===== config.mk =====
export PLATFORM = asap7
export DESIGN_NAME = tank_sprite_engine
export DESIGN_NICKNAME = d
export VERILOG_FILES = /design/src/rtl/tank_sprite_engine.sv
export SDC_FILE = /design/constraint.sdc
export NUM_CORES = 1
export LEC_CHECK = 0
export ABC_AREA = 1
export BUFFER_PORTS_ARGS = -buffer_cell BUFx2_ASAP7_75t_R
export CAP_MARGIN = 20
export CORE_ASPECT_RATIO = 0.8
export CORE_MARGIN = 0.75
export CORE_UTILIZATION = 51
export CORNER = WC
export CTS_BUF_LIST = BUFx8_ASAP7_75t_R BUFx16f_ASAP7_75t_R
export DETAILED_ROUTE_END_ITERATION = 8
export HOLD_SLACK_MARGIN = 12.0
export PLACE_DENSITY = 0.72
export SLEW_MARGIN = 20
export SYNTH_ARGS = -nofsm -noshare
export SYNTH_HDL_FRONTEND = slang
export SYNTH_SLANG_ARGS = --single-unit

===== constraint.sdc =====
# times in ps, capacitances in fF
create_clock -name clk_25m -period 1100 [get_ports clk_25m]
set_input_delay 110 -clock clk_25m [delete_from_list [all_inputs] [get_ports clk_25m]]
set_output_delay 110 -clock clk_25m [all_outputs]
set_load 2 [all_outputs]

===== src/rtl/tank_sprite_engine.sv =====
// Tank movement and sprite-overlay engine: per-tank position/direction state,
// tick-driven movement with wall bounce, and a 3-stage sprite compositing pipeline.
module tank_sprite_engine #(
  parameter int unsigned NUM_TANKS  = 2,
  parameter int unsigned SPRITE_W   = 32,
  parameter int unsigned SPRITE_H   = 32,
  parameter int unsigned SCREEN_W   = 640,
  parameter int unsigned SCREEN_H   = 480,
  parameter int unsigned TICK_CNT   = 50000,
  parameter int unsigned STEP       = 1,
  parameter int unsigned BOUNCE     = 10,
  parameter int unsigned INIT_X     = 60,
  parameter int unsigned INIT_Y     = 60,
  parameter int unsigned INIT_PITCH = 100,
  parameter logic [7:0]  BG_COLOR    = 8'hFF,
  parameter logic [7:0]  TRANSPARENT = 8'h00,
  localparam int unsigned AW = $clog2(SPRITE_W * SPRITE_H)
) (
  input  logic                      clk_25m,
  input  logic                      rst,
  input  logic [9:0]                pixel_x,
  input  logic [9:0]                pixel_y,
  input  logic [7:0]                map_pixel,
  input  logic [5*NUM_TANKS-1:0]    btns,
  output logic [NUM_TANKS*AW-1:0]   sprite_addr,
  output logic [NUM_TANKS-1:0]      sprite_sel,
  input  logic [8*NUM_TANKS-1:0]    sprite_data,
  output logic [7:0]                screen_data,
  output logic [10*NUM_TANKS-1:0]   tank_x,
  output logic [10*NUM_TANKS-1:0]   tank_y,
  output logic [2*NUM_TANKS-1:0]    tank_dir,
  output logic                      tick
);

  localparam int unsigned XW = $clog2(SPRITE_W);
  localparam int unsigned YW = $clog2(SPRITE_H);
  localparam int unsigned CW = (TICK_CNT > 1) ? $clog2(TICK_CNT) : 1;

  localparam logic [CW-1:0]        TICK_LAST = CW'(TICK_CNT - 1);
  localparam logic signed [11:0]   X_MAX     = 12'(SCREEN_W - SPRITE_W);
  localparam logic signed [11:0]   Y_MAX     = 12'(SCREEN_H - SPRITE_H);
  localparam logic signed [11:0]   STEP_S    = 12'(STEP);
  localparam logic signed [11:0]   BOUNCE_S  = 12'(BOUNCE);

  typedef enum logic [1:0] {
    DIR_UP    = 2'b00,
    DIR_DOWN  = 2'b01,
    DIR_LEFT  = 2'b10,
    DIR_RIGHT = 2'b11
  } dir_e;

  // Architectural tank state
  logic [CW-1:0]        tick_cnt;
  logic [9:0]           x_q   [NUM_TANKS];
  logic [9:0]           y_q   [NUM_TANKS];
  dir_e                 dir_q [NUM_TANKS];
  logic [NUM_TANKS-1:0] hit_q;

  // Stage-0 combinational terms
  logic [9:0]           dx       [NUM_TANKS];
  logic [9:0]           dy       [NUM_TANKS];
  logic [AW-1:0]        addr_nxt [NUM_TANKS];
  logic [NUM_TANKS-1:0] in_box;
  logic [NUM_TANKS-1:0] hit_now;
  logic [NUM_TANKS-1:0] sel_nxt;

  // Button decode and movement
  logic [NUM_TANKS-1:0] btn_valid;
  dir_e                 btn_dir [NUM_TANKS];
  logic [NUM_TANKS-1:0] unused_fire;
  logic signed [11:0]   sx      [NUM_TANKS];
  logic signed [11:0]   sy      [NUM_TANKS];
  logic [9:0]           x_nxt   [NUM_TANKS];
  logic [9:0]           y_nxt   [NUM_TANKS];

  // Raster pipeline
  logic [AW-1:0]        addr_q [NUM_TANKS];
  logic [NUM_TANKS-1:0] sel_q;
  logic [NUM_TANKS-1:0] in_box_d1;
  logic [NUM_TANKS-1:0] in_box_d2;
  logic [7:0]           map_d1;
  logic [7:0]           map_d2;
  logic [7:0]           screen_nxt;

  function automatic logic [9:0] clamp(input logic signed [11:0] v,
                                       input logic signed [11:0] hi);
    logic [9:0] r;
    if (v < 12'sd0)   r = 10'd0;
    else if (v > hi)  r = hi[9:0];
    else              r = v[9:0];
    return r;
  endfunction

  // Sprite dimensions are powers of two, so H-1-dy and W-1-dx are bit inversions.
  always_comb begin
    // NOTE: every output of a combinational block gets a default before any
    // conditional assignment, so no path leaves it unassigned (no latch).
    for (int i = 0; i < NUM_TANKS; i++) begin
      dx[i]       = pixel_x - x_q[i];
      dy[i]       = pixel_y - y_q[i];
      in_box[i]   = (pixel_x >= x_q[i]) && (pixel_y >= y_q[i]) &&
                    (dx[i] < 10'(SPRITE_W)) && (dy[i] < 10'(SPRITE_H));
      hit_now[i]  = in_box[i] && (map_pixel != BG_COLOR);
      sel_nxt[i]  = (dir_q[i] == DIR_LEFT) || (dir_q[i] == DIR_RIGHT);
      addr_nxt[i] = {dy[i][YW-1:0], dx[i][XW-1:0]};
      case (dir_q[i])
        DIR_DOWN:  addr_nxt[i] = {~dy[i][YW-1:0], dx[i][XW-1:0]};
        DIR_RIGHT: addr_nxt[i] = {dy[i][YW-1:0], ~dx[i][XW-1:0]};
        default:   addr_nxt[i] = {dy[i][YW-1:0], dx[i][XW-1:0]};
      endcase
    end
  end

  always_comb begin
    for (int i = 0; i < NUM_TANKS; i++) begin
      btn_valid[i]   = $onehot(btns[5*i +: 4]);
      unused_fire[i] = btns[5*i+4];
      btn_dir[i]     = DIR_UP;
      if (btns[5*i+1])      btn_dir[i] = DIR_DOWN;
      else if (btns[5*i+2]) btn_dir[i] = DIR_LEFT;
      else if (btns[5*i+3]) btn_dir[i] = DIR_RIGHT;
    end
  end

  // A pending hit overrides the buttons and pushes the tank back against its heading.
  always_comb begin
    for (int i = 0; i < NUM_TANKS; i++) begin
      sx[i] = $signed({2'b00, x_q[i]});
      sy[i] = $signed({2'b00, y_q[i]});
      if (hit_q[i]) begin
        case (dir_q[i])
          DIR_UP:    sy[i] = sy[i] + BOUNCE_S;
          DIR_DOWN:  sy[i] = sy[i] - BOUNCE_S;
          DIR_LEFT:  sx[i] = sx[i] + BOUNCE_S;
          default:   sx[i] = sx[i] - BOUNCE_S;
        endcase
      end else if (btn_valid[i]) begin
        case (btn_dir[i])
          DIR_UP:    sy[i] = sy[i] - STEP_S;
          DIR_DOWN:  sy[i] = sy[i] + STEP_S;
          DIR_LEFT:  sx[i] = sx[i] - STEP_S;
          default:   sx[i] = sx[i] + STEP_S;
        endcase
      end
      x_nxt[i] = clamp(sx[i], X_MAX);
      y_nxt[i] = clamp(sy[i], Y_MAX);
    end
  end

  always_ff @(posedge clk_25m) begin
    // NOTE: state registers use non-blocking assignments so every register
    // samples pre-edge values regardless of statement order.
    if (rst) begin
      tick_cnt <= '0;
      tick     <= 1'b0;
      hit_q    <= '0;
      for (int i = 0; i < NUM_TANKS; i++) begin
        x_q[i]   <= 10'(INIT_X);
        y_q[i]   <= 10'(INIT_Y + i * INIT_PITCH);
        dir_q[i] <= DIR_UP;
      end
    end else begin
      if (tick_cnt == TICK_LAST) begin
        tick_cnt <= '0;
        tick     <= 1'b1;
      end else begin
        tick_cnt <= tick_cnt + CW'(1);
        tick     <= 1'b0;
      end
      // On a tick the old flag is consumed; a hit seen on that same edge survives.
      hit_q <= tick ? hit_now : (hit_q | hit_now);
      for (int i = 0; i < NUM_TANKS; i++) begin
        if (btn_valid[i]) dir_q[i] <= btn_dir[i];
        if (tick) begin
          x_q[i] <= x_nxt[i];
          y_q[i] <= y_nxt[i];
        end
      end
    end
  end

  // Lowest index wins, so scan from the top and let lower tanks overwrite.
  always_comb begin
    screen_nxt = map_d2;
    for (int i = NUM_TANKS - 1; i >= 0; i--) begin
      if (in_box_d2[i] && (sprite_data[8*i +: 8] != TRANSPARENT))
        screen_nxt = sprite_data[8*i +: 8];
    end
  end

  always_ff @(posedge clk_25m) begin
    if (rst) begin
      for (int i = 0; i < NUM_TANKS; i++) addr_q[i] <= '0;
      sel_q       <= '0;
      in_box_d1   <= '0;
      in_box_d2   <= '0;
      map_d1      <= '0;
      map_d2      <= '0;
      screen_data <= '0;
    end else begin
      for (int i = 0; i < NUM_TANKS; i++) begin
        if (in_box[i]) begin
          addr_q[i] <= addr_nxt[i];
          sel_q[i]  <= sel_nxt[i];
        end
      end
      in_box_d1   <= in_box;
      in_box_d2   <= in_box_d1;
      map_d1      <= map_pixel;
      map_d2      <= map_d1;
      screen_data <= screen_nxt;
    end
  end

  for (genvar g = 0; g < NUM_TANKS; g++) begin : g_out
    assign sprite_addr[g*AW +: AW] = addr_q[g];
    assign tank_x[10*g +: 10]      = x_q[g];
    assign tank_y[10*g +: 10]      = y_q[g];
    assign tank_dir[2*g +: 2]      = dir_q[g];
  end

  assign sprite_sel = sel_q;

endmodule


==> run metrics, run 1 <==
most frequent cells in the layout=INVx1, NAND2x1, NOR2x1; placed insts=between 1500 and 2000; worst hold path class=in -> reg; status=completed; arrival time at the worst endpoint=905 ps; Lkg Pwr=between 2 and 3 uW; M2 usage=approximately 29%; kind of critical path=reg -> reg; Crit Path Max Fanout=14; VDD IR-drop max=around 1.4 mV; Post-route DRC=0; Reg area=33.0 sq um; Seq/Total Area, Yosys=17.5%; setup bufs post-CTS=0; GR peak layer=M2; vias per cell=7.39; area occupied by multi-input gates=around 130 sq um; FF-to-FF Start=dir_q[0][3]$_SDFFCE_PN0P_; syn_area_per_cell=approximately 0.11 sq um; post-synth top area cell=DFFHQNx1; critical path startpoint=dir_q[0][3]$_SDFFCE_PN0P_; Nets=about 1800; Worst Path Required=roughly 1200 ps; largest net degree at the start of global routing=34; global placement routability congestion=a little under 0.6; Critical Path, Cell by Cell=NOR2x1 > INVx2 > AND3x1 > NAND2x1 > OAI21x1 > AOI21x1 > NAND2x1 > OAI21x1 > NAND2x1 > NOR2x1 > AOI21x1 > NAND2x2 > NAND2x2 > OAI21x1; P&R area growth vs syn=7.14%; Layout Skew=8.58 ps; # clock sinks=roughly 110; pre-CTS WS=304 ps; hold buffer count at CTS=0; Fmax=about 1.2 GHz; CP max stage delay=172 ps; I/O Pins=between 100 and 150; GRT M4 Usage=a little under 3%; Fillers=1935; drt pass-1 iters=6; number of diodes=0; CTS tree=built; vias in the first global route=12800; Post-Synthesis Cells=1725; Vias=around 14000; share of cells above drive strength 1=28.0%; commonest non-fill, non-tap cell in the layout=INVx1; row count=63; Max Buffers Root-to-Sink=2; Max-Cap Viols=0; post-synth cell types=49; Slew HR=between 20% and 30%; syn nets=between 1500 and 2000; delay-heaviest family, CP=simple AND/OR/NAND/NOR gates; Die Area=between 400 and 500 sq um; H-tree Lvls=4; DIE WIDTH=around 23 um; IO Port Bufs=roughly 130; setup TNS=0 ps; DRT iter0 DRCs=189; Setup crit start kind=flip-flop; height of the die=approximately 19 um; clk slew on worst S/H paths=19 ps; Clock Tree Root=BUFx8; gr usage total=11.6%; minimum clock period after layout=between 800 and 900 ps; initial core utilization=around half; TritonCTS buffer count=17; Cell Area, Synth=between 150 and 200 sq um; RSZ-0062 raised after global routing=no; Area contributors post-synth=DFFHQNx1, NAND2x1, NOR2x1, OAI21x1, AOI21x1; Max Transition Viols Final=0; routed len/inst=2.14 um; Final Instance Count excl. Fillers=1928; first-pass GRT wire length=6420 um; actual slew at the worst max-slew pin=about 230 ps; #FFs+latches synth=between 100 and 150; Slowest-stage cell, CP=DFFHQNx1; Hold Startpoint=map_pixel[6]; setup ws final=between 200 and 300 ps; Detail Placement HPWL=between 3000 and 4000 um; worst hold slack=~27 ps; Resized cells post-CTS=0; GRT Residual Overflow=0; YS warnings=1; Final period util=between 70% and 80%; # setup viols final=0; final wirelength=4120 um; worst skew pair latency=~110 ps; kind of end point of the critical path=flip-flop; area share of the largest cell type after synthesis=between 10% and 20%; post-layout util=55.4%; antenna-violating nets left=0; final hold viol count=0; M3 Resource Use GR=22.7%; Bufs and invs on worst path=1; P per Cell Area=about 1600 mW/mm^2; total core area=around 360 sq um
==> cells in the mapped netlist, drive strengths merged <==
cell / n
FA: 4
OAI22: 10
OR3: 37
OA211: 13
OAI21: 124
AND2: 96
AO21: 116
XNOR2: 18
AOI22: 2
XOR2: 72
OA21: 36
OR5: 2
OR2: 10
BUF: 92
AOI221: 1
NAND3: 49
AOI21: 116
AND4: 10
AND3: 61
MAJ: 7
AO32: 3
DFFHQN: 113
OR4: 10
AO22: 1
AND5: 1
AOI211: 3
NOR3: 9
NOR2: 202
INV: 260
NAND2: 246
AO221: 1
==> area by class of cell <==
| type | instances | share of cell area (%) |
|---|---|---|
| multi-input cells | 1260 | 66.6 |
| flip-flops and latches | 113 | 16.3 |
| inverters | 260 | 6.10 |
| repair buffers | 137 | 4.99 |
| clock buffers | 23 | 3.51 |
| well taps | 126 | 1.82 |
| clock inverters | 9 | 0.628 |
==> report_power, final <==
part           leakage, uW  switching (uW)  internal, uW
logic                 2.24            31.8          22.4
registers            0.302            1.39          97.7
clock network        0.169            52.5           111
total                 2.71            85.7           231
==> stage by stage <==
stage,total power [uW],area [sq um]
floorplan,150,188
detailed placement,158,193
CTS,321,202
global route,328,202
finish,320,202
global placement,158,193
==> metal layers <==
| metal | up-vias | wire, um |
|---|---|---|
| M7 | - | 0 |
| M6 | 0 | 0 |
| M5 | 0 | 71 |
| M4 | 102 | 416 |
| M3 | 775 | 1910 |
| M2 | 7746 | 1720 |
| M1 | 5624 | - |
==> worst min-delay path: cells and delay by family <==
family / cells / cell delay (ps)
buf+inv: 2 / 37
simple gates: 1 / 14
==> sequential cells by signal, summed over array words and instances (netlist names) <==
signal and flops:
addr_q 20, hit_q 2, in_box_d2 2, tick_cnt 16, in_box_d1 2, map_d1 8, y_q 20, tick 1
dir_q 4, sprite_sel 2, screen_data 8, x_q 20, map_d2 8
==> worst paths after layout <==
path                            depth (start not counted)                  endpoint  slack (ps)
worst min register to register                          1      map_d2[1]$_SDFF_PP0_          66
worst max register to register                         14  x_q[0][10]$_SDFFCE_PP0P_         296
worst max-delay path                                   14  x_q[0][10]$_SDFFCE_PP0P_         296
worst min-delay path                                    3      map_d1[6]$_SDFF_PP0_          27
==> cell families (layout without fill, tap and decap cells) <==
kind of cell,Yosys count,in the layout,share of synthesized area [%]
flops,113,113,17.5
simple gates,733,733,38.1
buf+inv,352,429,11.1
fa+ha+maj,11,11,0.921
xor+xnor,90,90,7.68
compound gates,426,426,24.6
(Power assumes the default switching activity.)
==> run 2, diff against run 1 <==
ABC_AREA = 0   (was 1)
clock period = 840 ps   (was 1100 ps; I/O delays follow)
==> run 2 against run 1 <==
Effect of this change:
- via count down 9.9%
- highest routed layer unchanged
- power rose by 27%
- critical path depth down 3
- register-to-register slack worse by 240 ps
- core utilization increased by 1.0 points
- sequential share of layout area increased by 3.2 points
- count of clock-buffer cells in the layout grew 1
- combinational power increased by 8.3%
- setup slack worse by 240 ps
- critical path type unchanged
- flip-flop and latch count did not move
- global-route usage up 0.53 points
==> run metrics, run 2 <==
status=completed (unchanged); GRT Residual Overflow=0 (unchanged); Seq/Total Area, Yosys=21.2% (was 17.5%); vias in the first global route=10900 (was 12800); most frequent cells in the layout=BUFx2, INVx1, DFFHQNx1 (was INVx1, NAND2x1, NOR2x1); arrival time at the worst endpoint=887 ps (was 905 ps); Nets=1441 (was 1849); kind of critical path=reg -> reg (unchanged); Vias=12800 (was 14200); Bufs and invs on worst path=1 (unchanged); Crit Path Max Fanout=13 (was 14); Max Buffers Root-to-Sink=2 (unchanged); global placement routability congestion=0.584 (was 0.578); area share of the largest cell type after synthesis=21.2% (was 17.5%); DIE WIDTH=21.0 um (was 23.0 um); Area contributors post-synth=DFFHQNx1, XNOR2x2, BUFx2, AND3x1, AO21x1 (was DFFHQNx1, NAND2x1, NOR2x1, OAI21x1, AOI21x1); vias per cell=8.52 (was 7.39); Fmax=1.27 GHz (was 1.24 GHz); kind of end point of the critical path=flip-flop (unchanged); initial core utilization=51.8% (was 51.7%); gr usage total=12.2% (was 11.6%); RSZ-0062 raised after global routing=no (unchanged); Setup crit start kind=flip-flop (unchanged); CTS tree=built (unchanged); drt pass-1 iters=4 (was 6); M3 routed WL=1640 um (was 1910 um); commonest non-fill, non-tap cell in the layout=BUFx2 (was INVx1); clk slew on worst S/H paths=18 ps (was 19 ps); largest net degree at the start of global routing=48 (was 34); antenna-violating nets left=0 (unchanged); DR WL M4=525 um (was 416 um); max layer used=M5 (unchanged); Slowest-stage cell, CP=AND5x1 (was DFFHQNx1); syn_area_per_cell=0.117 sq um (was 0.109 sq um); most numerous cell in the Yosys netlist=BUFx2 (was INVx1); Slew HR=28.9% (was 28.3%); row count=57 (was 63); Worst Path Required=939 ps (was 1201 ps); worst hold path class=in -> reg (unchanged); TritonCTS buffer count=17 (unchanged); H-tree Lvls=4 (unchanged); IO Port Bufs=128 (unchanged); share of cells above drive strength 1=43.4% (was 28.0%); Layout Skew=8.64 ps (was 8.58 ps); WL M2=1500 um (was 1720 um); routed len/inst=2.47 um (was 2.14 um); critical path startpoint=y_q[0][11]$_SDFFCE_PP0P_ (was dir_q[0][3]$_SDFFCE_PN0P_); Post-Synthesis Cells=1328 (was 1725); first-pass GRT wire length=5690 um (was 6420 um); Detail Placement HPWL=2820 um (was 3330 um); Reg2Reg Capture Point=sprite_sel[1]$_SDFFE_PP0P_ (was x_q[0][10]$_SDFFCE_PP0P_); Max-Cap Viols=0 (unchanged); Lkg Pwr=2.34 uW (was 2.71 uW); VDD IR-drop max=2.30 mV (was 1.43 mV); Fillers=1564 (was 1935); final wirelength=3720 um (was 4120 um); area occupied by multi-input gates=107 sq um (was 135 sq um); # clock sinks=113 (unchanged); post-synth top area cell=DFFHQNx1 (unchanged); biggest regs=addr_q x20, x_q x20, y_q x20 (unchanged); Synth top cells by count=BUFx2, INVx1, DFFHQNx1, XNOR2x2, AND3x1 (was INVx1, NAND2x1, NOR2x1, OAI21x1, AOI21x1); minimum clock period after layout=788 ps (was 804 ps); post-synth cell types=39 (was 49); number of diodes=0 (unchanged); Reg2Reg Depth=11 (was 14); syn nets=1388 (was 1785); # setup viols final=0 (unchanged); YS warnings=1 (unchanged); total core area=300 sq um (was 365 sq um); Cell Area, Synth=155 sq um (was 188 sq um); P&R area growth vs syn=8.82% (was 7.14%); Top FF cell, synth=DFFHQNx1 (unchanged); post-layout util=56.4% (was 55.4%); Max Transition Viols Final=0 (unchanged); Clock Tree Root=BUFx8 (unchanged); DRT iter0 DRCs=344 (was 189); Critical Path Stages=11 (was 14); height of the die=17.1 um (was 18.7 um); overall power=407 uW (was 320 uW); Final period util=93.8% (was 73.1%); Die Area=360 sq um (was 430 sq um); CP max stage delay=121 ps (was 172 ps); worst skew pair latency=112 ps (was 113 ps); final hold viol count=0 (unchanged); #FFs+latches synth=113 (unchanged); asr flop ratio synth=0% (unchanged); FF-to-FF Start=y_q[0][11]$_SDFFCE_PP0P_ (was dir_q[0][3]$_SDFFCE_PN0P_); P per Cell Area=2410 mW/mm^2 (was 1580 mW/mm^2); delay-heaviest family, CP=simple AND/OR/NAND/NOR gates (unchanged); actual slew at the worst max-slew pin=228 ps (was 229 ps); setup TNS=0 ps (unchanged); I/O Pins=131 (unchanged); Reg2Reg Setup Slack=52 ps (was 296 ps); Post-route DRC=0 (unchanged); Reg area=33.0 sq um (unchanged); CP endpoint=sprite_sel[1]$_SDFFE_PP0P_ (was x_q[0][10]$_SDFFCE_PP0P_); Critical Path, Cell by Cell=INVx1 > FAx1 > MAJx2 > MAJx2 > MAJx2 > AND5x1 > OR3x1 > AND5x1 > AND5x1 > NAND2x1 > OA211x2 (was NOR2x1 > INVx2 > AND3x1 > NAND2x1 > OAI21x1 > AOI21x1 > NAND2x1 > OAI21x1 > NAND2x1 > NOR2x1 > AOI21x1 > NAND2x2 > NAND2x2 > OAI21x1)
[run 2: changes by cell type after synthesis, moves of 36 or more]
cell | previous run | this run
AO221x1 | 1 | 41
AOI21x1 | 116 | 23
BUFx2 | 51 | 134
INVx1 | 224 | 119
NAND2x1 | 219 | 51
NAND3x1 | 47 | 4
NOR2x1 | 185 | 54
OA211x2 | 13 | 52
OAI21x1 | 124 | 24
XNOR2x2 | 17 | 95
XOR2x2 | 70 | 34
[run 2: through the flow]
stage | area, sq um | cells | hold slack (ps) | setup slack, ps
6_report | 169 | 1507 | 25.6 | 52.4
5_1_grt | 169 | 1507 | 20.0 | 22.1
4_1_cts | 169 | 1507 | 20.5 | 57.4
3_5_place_dp | 161 | 1468 | 72.2 | 50.2
3_3_place_gp | 161 | 1468 | 71.9 | 57.0
2_1_floorplan | 155 | 1328 | 71.7 | 31.5
[run 2: logic make-up after synthesis]
group,share of synthesized area (%)
adder cells (fa/ha/maj),2.47
AO/OA/AOI/OAI,26.6
AND/OR/NAND/NOR,26.6
buffers and inverters,9.82
flip-flops,21.2
XOR/XNOR,13.3
[run 2: cell type report]
| class | instances | area share [%] |
|---|---|---|
| Clock buffer | 24 | 4.38 |
| Clock inverter | 7 | 0.327 |
| Inverter | 119 | 3.08 |
| Multi-Input combinational cell | 959 | 63.4 |
| Sequential cell | 113 | 19.5 |
| Tap cell | 114 | 1.96 |
| Timing Repair Buffer | 171 | 7.38 |
[run 2: power breakdown]
| part | leakage, uW | internal, uW | switching (uW) |
|---|---|---|---|
| clock network | 0.171 | 150 | 66.7 |
| registers | 0.302 | 128 | 1.24 |
| logic | 1.87 | 29.8 | 29.4 |
[run 2: how the worst min path moves through the flow]
stage                                       start                        end  cells after the start  slack [ps]
after floorplan           in_box_d1[0]$_SDFF_PP0_    in_box_d2[0]$_SDFF_PP0_                      1          72
after global placement       map_d1[4]$_SDFF_PP0_       map_d2[4]$_SDFF_PP0_                      1          72
after detailed placement     map_d1[7]$_SDFF_PP0_       map_d2[7]$_SDFF_PP0_                      1          72
after CTS                          sprite_data[3]  screen_data[3]$_SDFF_PP0_                      2          20
after global routing               sprite_data[3]  screen_data[3]$_SDFF_PP0_                      2          20
final                              sprite_data[6]  screen_data[6]$_SDFF_PP0_                      2          26
[run 2: routing by layer]
metal,global-route usage (%),vias up
M4,3.21,83
M5,2.03,0
M7,0,-
M1,-,4785
M6,0,0
M2,32.9,6922
M3,21.6,1049
[run 2: timing repair]
action	in CTS	in global routing
hold buffers	8	0
resized for setup	0	0
setup buffers	0	0
endpoints found under the hold margin	8	0
==> run 3, diff against run 2 <==
CELL_PAD_IN_SITES_DETAIL_PLACEMENT = 2   (was default)
CELL_PAD_IN_SITES_GLOBAL_PLACEMENT = 2   (was default)
CORE_UTILIZATION = 39   (was 51)
PLACE_DENSITY = 0.84   (was 0.72)
==> run 3 against run 2 <==
Effect of this change:
- die area up 28%
- register-to-register slack worse by 9.9 ps
- largest cell class unchanged
- routed wire length up 17%
- non-clock buffer count unchanged
- global-route usage down 0.80 points
==> run metrics, run 3 (synthesized netlist as in run 2, its figures left out) <==
DIE WIDTH=23.8 um (was 21.0 um); Max Buffers Root-to-Sink=2 (unchanged); biggest regs=addr_q x20, x_q x20, y_q x20 (unchanged); kind of critical path=reg -> reg (unchanged); status=completed (unchanged); worst hold slack=20.7 ps (was 25.6 ps); IO Port Bufs=128 (unchanged); routed len/inst=2.86 um (was 2.47 um); clk slew on worst S/H paths=18 ps (about the same); Layout Skew=14.6 ps (was 8.64 ps); H-tree Lvls=4 (unchanged); Worst Path Required=940 ps (was 939 ps); Final period util=94.9% (was 93.8%); drt pass-1 iters=5 (was 4); final hold viol count=0 (unchanged); minimum clock period after layout=798 ps (was 788 ps); kind of end point of the critical path=flip-flop (unchanged); first-pass GRT wire length=6570 um (was 5690 um); CTS tree=built (unchanged); WL M2=1870 um (was 1500 um); commonest non-fill, non-tap cell in the layout=BUFx2 (unchanged); final wirelength=4360 um (was 3720 um); Resized cells post-CTS=0 (unchanged); Setup crit start kind=flip-flop (unchanged); vias per cell=8.49 (was 8.52); antenna-violating nets left=0 (unchanged); share of cells above drive strength 1=43.1% (was 43.4%); RSZ-0062 raised after global routing=no (unchanged); Nets=1441 (unchanged); Detail Placement HPWL=3340 um (was 2820 um); initial core utilization=39.7% (was 51.8%); hold buffer count at CTS=8 (unchanged); DRT iter0 DRCs=318 (was 344); Fmax=1.25 GHz (was 1.27 GHz); Reg2Reg Capture Point=addr_q[0][8]$_SDFFCE_PN0P_ (was sprite_sel[1]$_SDFFE_PP0P_); DR WL M4=381 um (was 525 um); FF-to-FF Start=y_q[0][1]$_SDFFCE_PP0P_ (was y_q[0][11]$_SDFFCE_PP0P_); VDD IR-drop max=1.64 mV (was 2.30 mV); hold path cells=2 (unchanged); setup TNS=0 ps (unchanged); most frequent cells in the layout=BUFx2, INVx1, DFFHQNx1 (unchanged); Hold Startpoint=sprite_data[0] (was sprite_data[6]); Vias=12900 (was 12800); P&R area growth vs syn=8.87% (was 8.82%); I/O Pins=131 (unchanged); Clock Tree Root=BUFx8 (unchanged); Fillers=2513 (was 1564); # setup viols final=0 (unchanged); TritonCTS buffer count=17 (unchanged); # clock sinks=113 (unchanged); Reg area=33.0 sq um (unchanged); total core area=391 sq um (was 300 sq um); setup bufs post-CTS=0 (unchanged); P per Cell Area=2310 mW/mm^2 (was 2410 mW/mm^2); GRT Residual Overflow=0 (unchanged); M3 routed WL=2030 um (was 1640 um); global placement routability congestion=0.584 (about the same); Lkg Pwr=2.33 uW (was 2.34 uW); height of the die=19.4 um (was 17.1 um); Slew HR=29.5% (was 28.9%); worst skew pair latency=117 ps (was 112 ps); Post-route DRC=0 (unchanged); largest net degree at the start of global routing=49 (was 48); Reg2Reg Setup Slack=42 ps (was 52 ps); Die Area=461 sq um (was 360 sq um); number of diodes=0 (unchanged); vias in the first global route=12000 (was 10900); arrival time at the worst endpoint=897 ps (was 887 ps); area occupied by multi-input gates=107 sq um (unchanged); Max Transition Viols Final=0 (unchanged); gr usage total=11.4% (was 12.2%); Hold Path End=screen_data[0]$_SDFF_PP0_ (was screen_data[6]$_SDFF_PP0_); Crit Path Max Fanout=12 (was 13); worst hold path class=in -> reg (unchanged); Max-Cap Viols=0 (unchanged); Reg2Reg Depth=12 (was 11); actual slew at the worst max-slew pin=226 ps (was 228 ps); row count=65 (was 57)
## run 3: routing by layer
layer,part of all wire [%],global-route usage [%],up-vias
M3,47,22.3,678
M2,43,28.3,7373
M7,0,0,-
M6,0,0,0
M1,-,-,4785
M5,1.7,1.87,0
M4,8.7,2.55,87
## run 3: layout make-up
type                    instances  area share (%)
well taps                     130            2.24
clock buffers                  22            4.00
flip-flops and latches        113            19.5
multi-input cells             959            63.4
clock inverters                 9           0.319
repair buffers                171            7.53
inverters                     119            3.08
## run 3: worst max path at each step
stage,from,to,slack [ps],cells after the start
after floorplan,y_q[0][1]$_SDFFCE_PP0P_,addr_q[0][2]$_SDFFCE_PN0P_,31,15
after global placement,pixel_y[0],sprite_sel[1]$_SDFFE_PP0P_,56,12
after detailed placement,pixel_x[0],sprite_sel[0]$_SDFFE_PP0P_,45,14
after CTS,y_q[0][1]$_SDFFCE_PP0P_,sprite_sel[0]$_SDFFE_PP0P_,51,12
after global routing,y_q[0][1]$_SDFFCE_PP0P_,sprite_sel[0]$_SDFFE_PP0P_,26,12
final,y_q[0][1]$_SDFFCE_PP0P_,addr_q[0][8]$_SDFFCE_PN0P_,42,12
## run 3: per-stage QoR
| stage | power (uW) | cells | setup slack (ps) | utilization (%) | instance area [sq um] |
|---|---|---|---|---|---|
| after global placement | 193 | 1482 | 55.9 | 41.1 | 161 |
| after detailed placement | 194 | 1482 | 44.8 | 41.1 | 161 |
| final | 392 | 1523 | 42.4 | 43.3 | 169 |
| after global routing | 401 | 1523 | 26.3 | 43.3 | 169 |
| after floorplan | 183 | 1328 | 31.5 | - | 155 |
| after CTS | 393 | 1521 | 50.6 | 43.1 | 169 |
## run 3: worst max-delay path, cell delays in order, from the launching register on
cell      delay, ps
DFFHQNx1         84
INVx1            53
FAx1             60
MAJx2            63
OA211x2          63
OR4x1            65
AND2x2           39
XNOR2x2          45
AND5x1           55
AND4x1           97
NAND2x1          73
OA21x2           52
OA21x2           26
## run 3: report_power, final
group	switching (uW)	internal (uW)	total (uW)	leakage, uW
Sequential	1.43	128	130	0.302
Clock	62.5	137	200	0.155
Combinational	30.2	30.0	62.1	1.88
